$ cat config.mk
export PLATFORM = ihp-sg13g2
export DESIGN_NAME = sched_cmp_probe_flat
export DESIGN_NICKNAME = d
export VERILOG_FILES = /design/src/rtl/sched_cmp_probe_if.sv /design/src/rtl/sched_cmp_probe.sv /design/src/flat_wrapper.sv
export SDC_FILE = /design/constraint.sdc
export NUM_CORES = 1
export LEC_CHECK = 0
export ABC_AREA = 1
export BUFFER_PORTS_ARGS = -buffer_cell sg13g2_buf_2
export CAP_MARGIN = 20
export CELL_PAD_IN_SITES_DETAIL_PLACEMENT = 2
export CELL_PAD_IN_SITES_GLOBAL_PLACEMENT = 2
export CORE_MARGIN = 20
export CORE_UTILIZATION = 36
export CTS_CLUSTER_SIZE = 8
export DETAILED_ROUTE_END_ITERATION = 7
export GPL_ROUTABILITY_DRIVEN = 0
export MAX_ROUTING_LAYER = Metal4
export PLACE_DENSITY_LB_ADDON = 0.25
export SYNTH_ARGS = -nofsm -noshare
export SYNTH_HDL_FRONTEND = slang
export SYNTH_SLANG_ARGS = --single-unit
export TNS_END_PERCENT = 1
$ cat constraint.sdc
create_clock -name clk -period 1.92 [get_ports clk]
set_clock_uncertainty 0.1 [all_clocks]
set_input_delay 0.192 -clock clk [delete_from_list [all_inputs] [get_ports clk]]
set_output_delay 0.192 -clock clk [all_outputs]
set_load 0.03 [all_outputs]
$ cat src/rtl/sched_cmp_probe_if.sv
// ---------------------------------------------------------------------------
// sched_cmp_probe_if
// Report stream interface of sched_cmp_probe: one word per channel, carrying
// the channel index and its mismatch count, moved by a valid/ready handshake.
//
//   rpt_valid  master->slave  report word valid
//   rpt_ready  slave->master  consumer accepts the current word
//   rpt_chan   master->slave  channel index of the current word
//   rpt_count  master->slave  mismatch count of rpt_chan
//   rpt_last   master->slave  current word belongs to the highest channel
// ---------------------------------------------------------------------------
interface sched_cmp_probe_if #(
  parameter int CHANNELS = 4,
  parameter int CNT_W    = 8
);
  localparam int IDX_W = (CHANNELS > 1) ? $clog2(CHANNELS) : 1;

  logic             rpt_valid;
  logic             rpt_ready;
  logic [IDX_W-1:0] rpt_chan;
  logic [CNT_W-1:0] rpt_count;
  logic             rpt_last;

  modport master (
    output rpt_valid,
    output rpt_chan,
    output rpt_count,
    output rpt_last,
    input  rpt_ready
  );

  modport slave (
    input  rpt_valid,
    input  rpt_chan,
    input  rpt_count,
    input  rpt_last,
    output rpt_ready
  );
endinterface

$ cat src/rtl/sched_cmp_probe.sv
// ---------------------------------------------------------------------------
// sched_cmp_probe
// Clocked equivalence probe. Each of CHANNELS pairs (a_i, b_i) is compared
// with 4-state inequality on the rising clock edge whenever smp_en is high.
// Per-channel saturating mismatch counters are kept, the first mismatch is
// captured, and on request the counters are streamed out (clear-on-read).
//
//   clk         sole clock
//   rst_n       asynchronous active-low reset
//   smp_en      sample enable
//   a, b        packed pairs, channel i at [i*WIDTH +: WIDTH]
//   rpt_req     level request for a report, acted on only when idle
//   rpt         report stream (master side of sched_cmp_probe_if)
//   first_vld   sticky flag: first mismatch captured
//   first_chan  lowest mismatching channel of the capturing cycle
//   first_a/b   values of that channel at capture
//   any_mm      registered OR of the last sampled cycle's mismatches
// ---------------------------------------------------------------------------
module sched_cmp_probe #(
  parameter int WIDTH    = 8,
  parameter int CHANNELS = 4,
  parameter int CNT_W    = 8
) (
  input  logic                      clk,
  input  logic                      rst_n,
  input  logic                      smp_en,
  input  logic [CHANNELS*WIDTH-1:0] a,
  input  logic [CHANNELS*WIDTH-1:0] b,
  input  logic                      rpt_req,
  sched_cmp_probe_if.master         rpt,
  output logic                      first_vld,
  output logic [((CHANNELS > 1) ? $clog2(CHANNELS) : 1)-1:0] first_chan,
  output logic [WIDTH-1:0]          first_a,
  output logic [WIDTH-1:0]          first_b,
  output logic                      any_mm
);

  localparam int               IDX_W    = (CHANNELS > 1) ? $clog2(CHANNELS) : 1;
  localparam logic [IDX_W-1:0] LAST_IDX = IDX_W'(CHANNELS - 1);
  localparam logic [CNT_W-1:0] CNT_MAX  = {CNT_W{1'b1}};

  typedef enum logic [1:0] {
    IDLE = 2'd0,
    SEND = 2'd1,
    DONE = 2'd2
  } state_t;

  state_t           state;
  state_t           state_nxt;
  logic [IDX_W-1:0] ptr;
  logic [IDX_W-1:0] ptr_nxt;

  logic [CNT_W-1:0] cnt [CHANNELS];
  logic [CHANNELS-1:0] mm;

  logic             hit;
  logic [IDX_W-1:0] hit_idx;
  logic [WIDTH-1:0] hit_a;
  logic [WIDTH-1:0] hit_b;

  logic             sending;
  logic             accept;
  logic             is_last;

  // 4-state compare: X/Z against a known value is a mismatch, while an
  // identical X pattern on both sides is not.
  always_comb begin
    mm = '0;
    for (int i = 0; i < CHANNELS; i++) begin
      mm[i] = smp_en && (a[i*WIDTH +: WIDTH] !== b[i*WIDTH +: WIDTH]);
    end
  end

  // Lowest-index mismatch wins; scanning downwards leaves the lowest hit.
  always_comb begin
    hit     = 1'b0;
    hit_idx = '0;
    hit_a   = '0;
    hit_b   = '0;
    for (int i = CHANNELS - 1; i >= 0; i--) begin
      if (mm[i]) begin
        hit     = 1'b1;
        hit_idx = IDX_W'(i);
        hit_a   = a[i*WIDTH +: WIDTH];
        hit_b   = b[i*WIDTH +: WIDTH];
      end
    end
  end

  assign sending = (state == SEND);
  assign accept  = sending && rpt.rpt_ready;
  assign is_last = (ptr == LAST_IDX);

  // Accepting a word clears its counter, but a mismatch landing on the same
  // edge restarts the count at 1 so no increment is lost.
  always_ff @(posedge clk or negedge rst_n) begin
    if (!rst_n) begin
      for (int i = 0; i < CHANNELS; i++) begin
        cnt[i] <= '0;
      end
    end else begin
      for (int i = 0; i < CHANNELS; i++) begin
        if (accept && (ptr == IDX_W'(i))) begin
          cnt[i] <= mm[i] ? CNT_W'(1) : '0;
        end else if (mm[i] && (cnt[i] != CNT_MAX)) begin
          cnt[i] <= cnt[i] + CNT_W'(1);
        end
      end
    end
  end

  // First-mismatch capture is sticky until reset; any_mm tracks each cycle.
  always_ff @(posedge clk or negedge rst_n) begin
    if (!rst_n) begin
      first_vld  <= 1'b0;
      first_chan <= '0;
      first_a    <= '0;
      first_b    <= '0;
      any_mm     <= 1'b0;
    end else begin
      any_mm <= |mm;
      if (!first_vld && hit) begin
        first_vld  <= 1'b1;
        first_chan <= hit_idx;
        first_a    <= hit_a;
        first_b    <= hit_b;
      end
    end
  end

  // Report FSM state register.
  always_ff @(posedge clk or negedge rst_n) begin
    if (!rst_n) begin
      state <= IDLE;
      ptr   <= '0;
    end else begin
      state <= state_nxt;
      ptr   <= ptr_nxt;
    end
  end

  // DONE inserts one idle cycle so a held rpt_req cannot start the next
  // report back-to-back with the last word.
  always_comb begin
    state_nxt = state;
    ptr_nxt   = ptr;
    case (state)
      IDLE: begin
        if (rpt_req) begin
          state_nxt = SEND;
          ptr_nxt   = '0;
        end
      end
      SEND: begin
        if (rpt.rpt_ready) begin
          if (is_last) begin
            state_nxt = DONE;
          end else begin
            ptr_nxt = ptr + IDX_W'(1);
          end
        end
      end
      DONE: begin
        state_nxt = IDLE;
      end
      default: begin
        state_nxt = IDLE;
      end
    endcase
  end

  // rpt_count follows the live counter so increments during backpressure
  // are visible; everything else derives from registered state only.
  always_comb begin
    rpt.rpt_valid = sending;
    rpt.rpt_chan  = sending ? ptr : '0;
    rpt.rpt_count = sending ? cnt[ptr] : '0;
    rpt.rpt_last  = sending && is_last;
  end

endmodule

$ cat src/flat_wrapper.sv
// flat-port wrapper written by rule: the top's interface ports become plain ports
module sched_cmp_probe_flat 
#(
  parameter int WIDTH    = 8,
  parameter int CHANNELS = 4,
  parameter int CNT_W    = 8
)
  (clk, rst_n, smp_en, a, b, rpt_req, first_vld, first_chan, first_a, first_b, any_mm, rpt_rpt_valid, rpt_rpt_chan, rpt_rpt_count, rpt_rpt_last, rpt_rpt_ready);
  sched_cmp_probe_if #(.CHANNELS(CHANNELS), .CNT_W(CNT_W)) rpt_i ();
  input  logic clk;
  input  logic rst_n;
  input  logic smp_en;
  input  logic [CHANNELS*WIDTH-1:0] a;
  input  logic [CHANNELS*WIDTH-1:0] b;
  input  logic rpt_req;
  output logic first_vld;
  output logic [((CHANNELS > 1) ? $clog2(CHANNELS) : 1)-1:0] first_chan;
  output logic [WIDTH-1:0] first_a;
  output logic [WIDTH-1:0] first_b;
  output logic any_mm;
  output wire logic [$bits(rpt_i.rpt_valid)-1:0] rpt_rpt_valid;
  output wire logic [$bits(rpt_i.rpt_chan)-1:0] rpt_rpt_chan;
  output wire logic [$bits(rpt_i.rpt_count)-1:0] rpt_rpt_count;
  output wire logic [$bits(rpt_i.rpt_last)-1:0] rpt_rpt_last;
  input wire logic [$bits(rpt_i.rpt_ready)-1:0] rpt_rpt_ready;
  assign rpt_rpt_valid = rpt_i.rpt_valid;
  assign rpt_rpt_chan = rpt_i.rpt_chan;
  assign rpt_rpt_count = rpt_i.rpt_count;
  assign rpt_rpt_last = rpt_i.rpt_last;
  assign rpt_i.rpt_ready = rpt_rpt_ready;
  sched_cmp_probe #(.WIDTH(WIDTH), .CHANNELS(CHANNELS), .CNT_W(CNT_W)) u_core (.clk(clk), .rst_n(rst_n), .smp_en(smp_en), .a(a), .b(b), .rpt_req(rpt_req), .rpt(rpt_i), .first_vld(first_vld), .first_chan(first_chan), .first_a(first_a), .first_b(first_b), .any_mm(any_mm));
endmodule
==> reports/summary.txt, run 1 <==
CP max-delay cell -> dfrbpq_1
CTS H-Tree Depth -> 3
worst r2r path cells -> 11
Hold Path Cell Cnt -> 2
Clk pwr share -> 15.4%
deepest clock path buffer count -> 2
critical path type -> reg2out
top sig layer -> Metal4
Worst-Skew Late Latency -> 180 ps
Metal2 wire length -> 11500 um
IO Port Bufs -> 100
flops & latches, synth -> 56
post-cts resize count -> 0
DRC errors left -> 0
core area -> 19000 um^2
Rel. slew slack -> 90.0%
Total GRT Usage -> 11.6%
hold_sp -> rpt_req
Hold WS -> 81.6 ps
Seq pwr share -> 53.6%
measured slew at the worst slew-check pin -> 250 ps
final hold viol count -> 0
CP Max Fanout -> 8
total number of vias -> 3891
die height -> 180 um
drt wl/cell -> 30.4 um
TritonRoute pass-1 iters -> 4
Worst Hold End -> u_core.ptr[1]
leading area contributor after synthesis -> dfrbpq_1
Worst IR Drop VDD -> 0.0104 V
fraction of layout cells with a size suffix above 1 -> 26.4%
Sw Ratio -> 31.7%
TritonCTS clock tree -> built
family with the most delay on the worst path -> buffers and inverters
largest net degree at the start of global routing -> 9
Net Count, Synth -> 603
Starting DRT DRC Count -> 158
post-synthesis cell count -> 534
top cell type's share of synthesized area -> 38.9%
Final nets -> 734
total CTS buffers -> 9
Initial Util -> 37.1%
FF-to-FF Start -> u_core.cnt[24]
RSZ-0062 raised after global routing -> false
Pwr Density -> 501 nW/um^2
post-CTS setup buffer count -> 0
die area -> 32400 um^2
antenna violations before repair -> 0
Syn. warnings -> 1
Root Buffer -> buf_8
CP arrival -> 1180 ps
CP Capture Type -> primary output
WP buf/inv -> 3
unique cell type count in the Yosys netlist -> 28
ranking of synthesized cells by area -> dfrbpq_1 (39%), nand2_1 (11%), nand3_1 (6.7%)
Post-CTS Hold Fix Bufs -> 0
reg-to-reg endpoint -> u_core.cnt[26]
most common cell in the netlist -> nand2_1
cell row count -> 36
DP Worst Slack -> 265 ps
setup TNS -> 0 ps
synthesized area per cell -> 13.2 um^2
Tot Pwr -> 0.00413 W
first-pass GRT wire length -> 31300 um
Antenna Nets Post-Route -> 0
CP required -> 1630 ps
top-level I/O count -> 101
P_leak -> 688 nW
sequential area share after synthesis -> 38.9%
Setup crit start kind -> register
final cycle utilization of the critical path -> 76.9%
Well Taps -> 0
drt total wl -> 20200 um
Area Overhead vs Synth -> 16.6%
die width -> 180 um
top_reg_cell synth -> dfrbpq_1
clk sinks -> 56
synthesized cell area -> 7060 um^2
vias in the first global route -> 4415
logic gate share of total power -> 31.0%
crit-path max cell delay -> 240 ps
Remaining Overflow, GRT -> 0
Worst-path clk slew -> 30 ps
ANT cells -> 0
Final HPWL DP -> 17100 um
Final WS setup -> 443 ps
Final min period -> 1480 ps
CP cell instances -> inv_1 > nor2_2 > buf_1 > a22oi_1 > a21oi_1 > buf_2
Worst Hold Class -> in2reg
r2r setup slk -> 480 ps
Max Cap Violations -> 0
Metal4 Wirelength -> 195 um
setup violators final -> 0
Sw Pwr -> 0.00131 W
Fmax -> 677 MHz
routed vias/inst -> 5.87
Int Pwr -> 0.00282 W
synth cell count leaders -> nand2_1 (108), dfrbpq_1 (56), nand3_1 (52), nor2_1 (52), a21oi_1 (42)
max-fanout violation count -> 0
Metal3 Wirelength -> 8480 um
status -> finished, final reports clean
Max Slew Vio Count -> 0
## per-layer routing
| metal | vias up | global-route usage [%] |
|---|---|---|
| Metal1 | 2030 | - |
| Metal2 | 1823 | 22.4 |
| Metal3 | 38 | 12.3 |
| Metal4 | 0 | 0 |
| Metal5 | - | - |
## cell type report
class | instances | area, um^2
Clock buffer | 9 | 212
Multi-Input combinational cell | 413 | 3790
Fill cell | 1372 | 10800
Sequential cell | 56 | 2740
Inverter | 49 | 296
Timing Repair Buffer | 136 | 1190
## cell families (layout without fill, tap and decap cells)
logic type                count (synthesis)  after routing  share of synthesized area [%]
DFF                                      56             56                           38.9
and+or+nand+nor                         300            300                           36.2
buffers and inverters                    65            194                           7.46
xor gates and xnor gates                 31             31                           6.38
AOI/OAI and AO/OA                        82             82                           11.1
## placed cells by master (no fill, tap or decap), types with 24 or more instances in the layout
| cell | synthesis | final |
|---|---|---|
| a21oi_1 | 42 | 42 |
| xnor2_1 | 31 | 31 |
| nand2_2 | 30 | 30 |
| nand2_1 | 108 | 108 |
| buf_2 | 7 | 103 |
| nand3_1 | 52 | 52 |
| nor2_1 | 52 | 52 |
| dfrbpq_1 | 56 | 56 |
| buf_1 | 3 | 31 |
| nor2b_1 | 24 | 24 |
| inv_1 | 41 | 41 |
## how the worst max path moves through the flow
stage / start / to / slack, ps / cells past startpoint
detailed placement: a[9] / u_core.first_a[1] / 260 / 13
floorplan: u_core.state[0] / u_core.cnt[0] / 660 / 9
finish: u_core.ptr[1] / rpt_rpt_count[6] / 440 / 6
global route: u_core.ptr[1] / rpt_rpt_count[7] / 330 / 6
global placement: a[12] / u_core.first_b[1] / 350 / 13
CTS: u_core.ptr[1] / rpt_rpt_count[7] / 410 / 6
## registers in the layout, indices dropped and copies added, names as in the netlist
name,cells
u_core.cnt,32
u_core.first_a,8
u_core.first_b,8
u_core.first_chan,2
u_core.ptr,2
u_core.state,2
u_core.any_mm,1
u_core.first_vld,1
## metrics by stage
stage	instance area [um^2]	std cells	utilization [%]
finish	8230	663	43.3
global route	8230	663	43.3
global placement	8020	654	42.2
CTS	8230	663	43.3
detailed placement	8020	654	42.2
floorplan	7060	534	-
## power by group through the flow
stage	Clock [W]	Sequential [W]	Combinational, W
detailed placement	0	0.00223	0.00128
global route	0.000692	0.00225	0.00141
floorplan	0	0.00219	0.000799
CTS	0.000648	0.00222	0.00129
finish	0.000637	0.00221	0.00128
global placement	0	0.00221	0.00122
Power figures use the tool's default switching activity.
==> inputs of run 2 (changes only) <==
--- a/config.mk
+++ b/config.mk
@@ -11,7 +11,7 @@
 export CELL_PAD_IN_SITES_DETAIL_PLACEMENT = 2
 export CELL_PAD_IN_SITES_GLOBAL_PLACEMENT = 2
 export CORE_MARGIN = 20
-export CORE_UTILIZATION = 36
+export CORE_UTILIZATION = 34
 export CTS_CLUSTER_SIZE = 8
 export DETAILED_ROUTE_END_ITERATION = 7
 export GPL_ROUTABILITY_DRIVEN = 0
==> constraint.sdc (replaced) <==
create_clock -name clk -period 1.46 [get_ports clk]
set_clock_uncertainty 0.1 [all_clocks]
set_input_delay 0.146 -clock clk [delete_from_list [all_inputs] [get_ports clk]]
set_output_delay 0.146 -clock clk [all_outputs]
set_load 0.03 [all_outputs]
==> run 2 against run 1 <==
  * Total power increased by 33%
  * Non-clock buffer count up 20
  * Flip-flop and latch count unchanged
  * Sequential share of layout area is 0.79 points lower
  * Critical endpoint is now rpt_rpt_count[1]
==> reports/summary.txt, run 2 (synthesized netlist as in run 1, its figures left out) <==
status -> finished, final reports clean
deepest clock path buffer count -> 2 (unchanged)
RSZ-0062 raised after global routing -> true
routed vias/inst -> 5.80 (-1.2%)
core area -> 20100 um^2 (+5.6%)
CTS H-Tree Depth -> 3 (unchanged)
die width -> 184 um (+2.3%)
drt wl/cell -> 29.9 um (-1.8%)
total CTS buffers -> 9 (unchanged)
Pwr Density -> 650 nW/um^2 (+30%)
Worst-path clk slew -> 30 ps (about the same)
r2r setup slk -> 80 ps (-400 ps)
Filler Cell Count -> 1434 (+4.5%)
CP Capture Type -> primary output
Worst Hold Class -> in2reg
Worst IR Drop VDD -> 0.0166 V (+60%)
critical path type -> reg2out
Root Buffer -> buf_8
CP required -> 1210 ps (-420 ps)
vias in the first global route -> 4434 (+0.43%)
Final min period -> 1390 ps
max-fanout violation count -> 0 (unchanged)
CP arrival -> 1150 ps (-30 ps)
Biggest register -> u_core.cnt
biggest regs -> u_core.cnt: 32 flops, u_core.first_a: 8 flops, u_core.first_b: 8 flops
drt total wl -> 20400 um (+1.2%)
ANT cells -> 0 (unchanged)
die area -> 33900 um^2 (+4.6%)
cell row count -> 37 (+2.8%)
Total GRT Usage -> 11.4% (-0.20 points)
fraction of layout cells with a size suffix above 1 -> 27.7% (+1.3 points)
measured slew at the worst slew-check pin -> 235 ps (-14.4 ps)
hold_sp -> rpt_req
setup violators final -> 0 (unchanged)
reg-to-reg endpoint -> u_core.cnt[28]
Well Taps -> 0 (unchanged)
Post-CTS Hold Fix Bufs -> 0 (unchanged)
worst r2r path cells -> 10 (-1)
TritonRoute pass-1 iters -> 4 (unchanged)
final hold viol count -> 0 (unchanged)
Starting DRT DRC Count -> 196 (+24%)
top-level I/O count -> 101 (unchanged)
final cycle utilization of the critical path -> 95.3%
Fmax -> 718 MHz
DRC errors left -> 0 (unchanged)
TritonCTS clock tree -> built
clk sinks -> 56 (unchanged)
Worst Hold End -> u_core.ptr[1]
Hold Path Cell Cnt -> 2 (unchanged)
Max Slew Vio Count -> 0 (unchanged)
IO Port Bufs -> 100 (unchanged)
DP Worst Slack -> -79.7 ps (-344 ps)
P_leak -> 744 nW (+8.2%)
total number of vias -> 3960 (+1.8%)
Area Overhead vs Synth -> 19.6%
die height -> 184 um (+2.3%)
Setup crit start kind -> register
Final nets -> 754 (+2.7%)
Final WS setup -> 68.0 ps (-375 ps)
Max Cap Violations -> 0 (unchanged)
final core utilization -> 42.1% (-1.2 points)
most common cell after layout, fill and taps aside -> buf_2
CP Max Fanout -> 5 (-3)
max FFs per register -> 32 (unchanged)
first-pass GRT wire length -> 31300 um (about the same)
FF-to-FF Start -> u_core.cnt[25]
Initial Util -> 35.2% (-2.0 points)
largest net degree at the start of global routing -> 9 (unchanged)
Worst-Skew Late Latency -> 180 ps (about the same)
Remaining Overflow, GRT -> 0 (unchanged)
Antenna Nets Post-Route -> 0 (unchanged)
Final HPWL DP -> 17300 um (+0.99%)
Rel. slew slack -> 90.6% (+0.57 points)
antenna violations before repair -> 0 (unchanged)
commonest cells after routing, fill and taps aside -> buf_2 (110), nand2_1 (107), dfrbpq_1 (53)
-- run 2: what timing repair did --
item	in CTS	in global routing
setup endpoints to repair	0	23
gates resized for setup	0	6
setup buffers	0	9
-- run 2: worst max path at each step --
stage / startpoint / endpoint / slack [ps]
after floorplan: u_core.state[0] / u_core.cnt[0] / 200
after global placement: a[2] / u_core.first_b[2] / -4
after detailed placement: b[30] / u_core.first_a[3] / -80
after CTS: u_core.ptr[1] / rpt_rpt_count[6] / 30
after global routing: u_core.ptr[0] / rpt_rpt_count[6] / -10
final: u_core.ptr[0] / rpt_rpt_count[1] / 70
-- run 2: layer usage --
layer	global-route usage, %	vias up	part of all wire, %	wire [um]
Metal5	-	-	0	0
Metal3	11.8	38	41	8340
Metal4	0	0	1.7	337
Metal1	-	2073	-	-
Metal2	22.4	1849	57	11700
-- run 2: through the flow --
| stage | setup TNS (ps) | hold slack [ps] | cells | instance area [um^2] | total power [W] |
|---|---|---|---|---|---|
| after floorplan | 0 | 126 | 534 | 7060 | 0.00393 |
| after global placement | -8.34 | 182 | 666 | 8160 | 0.00453 |
| after detailed placement | -912 | 189 | 666 | 8160 | 0.00462 |
| after CTS | 0 | 25.5 | 675 | 8370 | 0.00547 |
| after global routing | -33.8 | 28.5 | 683 | 8440 | 0.00579 |
| final | 0 | 32.9 | 683 | 8440 | 0.00548 |
-- run 2: critical path: stages, from the launching register on --
cell and delay (ps):
dfrbpq_1 240, inv_1 100, nor2_2 140, buf_1 120, a22oi_1 110, a21oi_1 110, buf_2 150
-- run 2: power by group --
| part | switching (W) | internal (W) |
|---|---|---|
| logic | 0.00110 | 0.000643 |
| clock network | 0.000370 | 0.000454 |
| registers | 0.000266 | 0.00265 |
| total | 0.00173 | 0.00375 |
-- run 2: layout make-up --
class,instances,area [um^2],area share [%]
inverter,49,296,3.50
timing repair buffer,156,1400,16.5
clock buffer,9,212,2.51
sequential,56,2750,32.6
multi-input combinational,413,3790,44.9
==> inputs of run 3 (changes only) <==
--- a/config.mk
+++ b/config.mk
@@ -16,7 +16,7 @@
 export DETAILED_ROUTE_END_ITERATION = 7
 export GPL_ROUTABILITY_DRIVEN = 0
 export MAX_ROUTING_LAYER = Metal4
-export PLACE_DENSITY_LB_ADDON = 0.25
+export PLACE_DENSITY_LB_ADDON = 0.12
 export SYNTH_ARGS = -nofsm -noshare
 export SYNTH_HDL_FRONTEND = slang
 export SYNTH_SLANG_ARGS = --single-unit
==> run 3 against run 2 <==
  * Critical path depth unchanged
  * Cell count down 0.29%
  * Die area unchanged
  * Non-clock buffer count down 2
  * Via count down 0.18%
  * Combinational power down 2%
  * Sequential power about the same
  * Utilization about the same
  * Setup slack better by 4.7 ps
  * Flip-flop and latch count unchanged
  * Cell area down 0.11%
  * Fmax up 0.34%
  * Critical endpoint is now rpt_rpt_count[3]
  * Largest cell class unchanged
  * Highest routed layer unchanged
==> reports/summary.txt, run 3 (synthesized netlist as in run 1, its figures left out) <==
first-pass GRT wire length -> 31400 um (+0.46%)
Biggest register -> u_core.cnt
CP max-delay cell -> dfrbpq_1
CP arrival -> 1140 ps (about the same)
die height -> 184 um (unchanged)
max-fanout violation count -> 0 (unchanged)
deepest clock path buffer count -> 2 (unchanged)
critical path type -> reg2out
Starting DRT DRC Count -> 139 (-29%)
Worst-path clk slew -> 30 ps (about the same)
Pwr Density -> 650 nW/um^2 (about the same)
setup violators final -> 0 (unchanged)
largest net degree at the start of global routing -> 9 (unchanged)
Metal3 Wirelength -> 8680 um (+4.1%)
TritonCTS clock tree -> built
Antenna Nets Post-Route -> 0 (unchanged)
WP buf/inv -> 3 (unchanged)
die area -> 33900 um^2 (unchanged)
commonest cells after routing, fill and taps aside -> buf_2 (113), nand2_1 (106), nor2_1 (52), nand3_1 (52), dfrbpq_1 (52)
Area Overhead vs Synth -> 19.5%
CTS H-Tree Depth -> 3 (unchanged)
drt wl/cell -> 30.4 um (+1.7%)
Remaining Overflow, GRT -> 0 (unchanged)
CP required -> 1210 ps (about the same)
crit-path max cell delay -> 240 ps (about the same)
Well Taps -> 0 (unchanged)
biggest regs -> u_core.cnt: 32 flops, u_core.first_a: 8 flops, u_core.first_b: 8 flops
core area -> 20100 um^2 (unchanged)
final hold viol count -> 0 (unchanged)
total CTS buffers -> 9 (unchanged)
Rel. slew slack -> 88.1% (-2.5 points)
Final HPWL DP -> 17500 um (+1.1%)
fraction of layout cells with a size suffix above 1 -> 28.8% (+1.1 points)
routed vias/inst -> 5.80 (+0.12%)
Final nets -> 752 (-0.27%)
cell row count -> 37 (unchanged)
total number of vias -> 3953 (-0.18%)
TritonRoute pass-1 iters -> 4 (unchanged)
Root Buffer -> buf_8
Max Cap Violations -> 0 (unchanged)
Placed Cells incl. Taps -> 667 (+0.15%)
Total GRT Usage -> 11.5% (+0.016 points)
Fmax -> 721 MHz (+0.34%)
Metal2 wire length -> 11800 um (+0.43%)
most common cell after layout, fill and taps aside -> buf_2
family with the most delay on the worst path -> buffers and inverters
DRC errors left -> 0 (unchanged)
measured slew at the worst slew-check pin -> 297 ps (+61.9 ps)
Worst IR Drop VDD -> 0.0140 V (-16%)
drt total wl -> 20700 um (+1.4%)
Worst-Skew Late Latency -> 180 ps (about the same)
CP cell instances -> inv_1 > nor2_2 > buf_1 > a22oi_1 > a21oi_1 > buf_2
ANT cells -> 0 (unchanged)
Worst Hold Class -> in2reg
Initial Util -> 35.2% (unchanged)
Final min period -> 1390 ps (-4.66 ps)
clk sinks -> 56 (unchanged)
P_leak -> 742 nW (-0.32%)
antenna violations before repair -> 0 (unchanged)
CP Capture Type -> primary output
Max Slew Vio Count -> 0 (unchanged)
die width -> 184 um (unchanged)
Tot Pwr -> 0.00548 W (about the same)
final cycle utilization of the critical path -> 95.0% (-0.32 points)
vias in the first global route -> 4394 (-0.90%)
CP Max Fanout -> 6 (+1)
Final Non-Filler Cells -> 681 (-0.29%)
max FFs per register -> 32 (unchanged)
Filler Cell Count -> 1447 (+0.91%)
Setup crit start kind -> register
Metal4 Wirelength -> 234 um (-31%)
status -> finished, final reports clean
RSZ-0062 raised after global routing -> true
top-level I/O count -> 101 (unchanged)
IO Port Bufs -> 100 (unchanged)
run 3: cell count changes in the layout (fill, tap and decap cells not counted), moves of 2 or more:
cell	delta
buf_8	-2
buf_1	-6
buf_4	+3
buf_2	+3
run 3: path summary, 6_finish.rpt:
path	slack [ps]	cells past startpoint	from	end
max	70	6	u_core.ptr[0]	rpt_rpt_count[3]
min	20	2	rpt_req	u_core.ptr[1]
max reg2reg	100	10	u_core.cnt[24]	u_core.cnt[26]
min reg2reg	190	2	u_core.first_a[7]	u_core.first_a[7]
max in group asynchronous	750	3	rst_n	u_core.first_vld
min in group asynchronous	120	1	rst_n	u_core.first_b[3]
run 3: power breakdown:
group | internal, W | switching, W
Combinational | 0.000629 | 0.00107
Clock | 0.000455 | 0.000393
Sequential | 0.00266 | 0.000273
Total | 0.00374 | 0.00174
run 3: what timing repair did:
| item | CTS | global route |
|---|---|---|
| resized for setup | 0 | 11 |
| setup endpoints to repair | 0 | 24 |
| setup buffers | 0 | 5 |
| hold buffers | 0 | 0 |
run 3: final cells by class:
| type | count | area [um^2] | area share (%) |
|---|---|---|---|
| Clock buffer | 9 | 212 | 2.52 |
| Inverter | 49 | 296 | 3.51 |
| Multi-Input combinational cell | 413 | 3800 | 45.1 |
| Sequential cell | 56 | 2750 | 32.6 |
| Timing Repair Buffer | 154 | 1380 | 16.3 |
run 3: through the flow:
step / util [%] / hold WS (ps) / TNS [ps] / setup WS [ps] / area (um^2)
3_3_place_gp: 40.6 / 181 / -331 / -66.8 / 8140
4_1_cts: 41.7 / 13.5 / 0 / 42.7 / 8360
3_5_place_dp: 40.6 / 188 / -830 / -117 / 8150
6_report: 42.0 / 24.4 / 0 / 72.7 / 8440
2_1_floorplan: - / 126 / 0 / 203 / 7060
5_1_grt: 42.0 / 28.6 / -21.3 / -14.8 / 8440
run 3: routing by layer:
metal   GRT usage [%]  vias up  share of wire (%)
Metal3           12.2       43                 42
Metal2           21.9     1841                 57
Metal5              -        -                  0
Metal4              0        0                1.1
Metal1              -     2069                  -
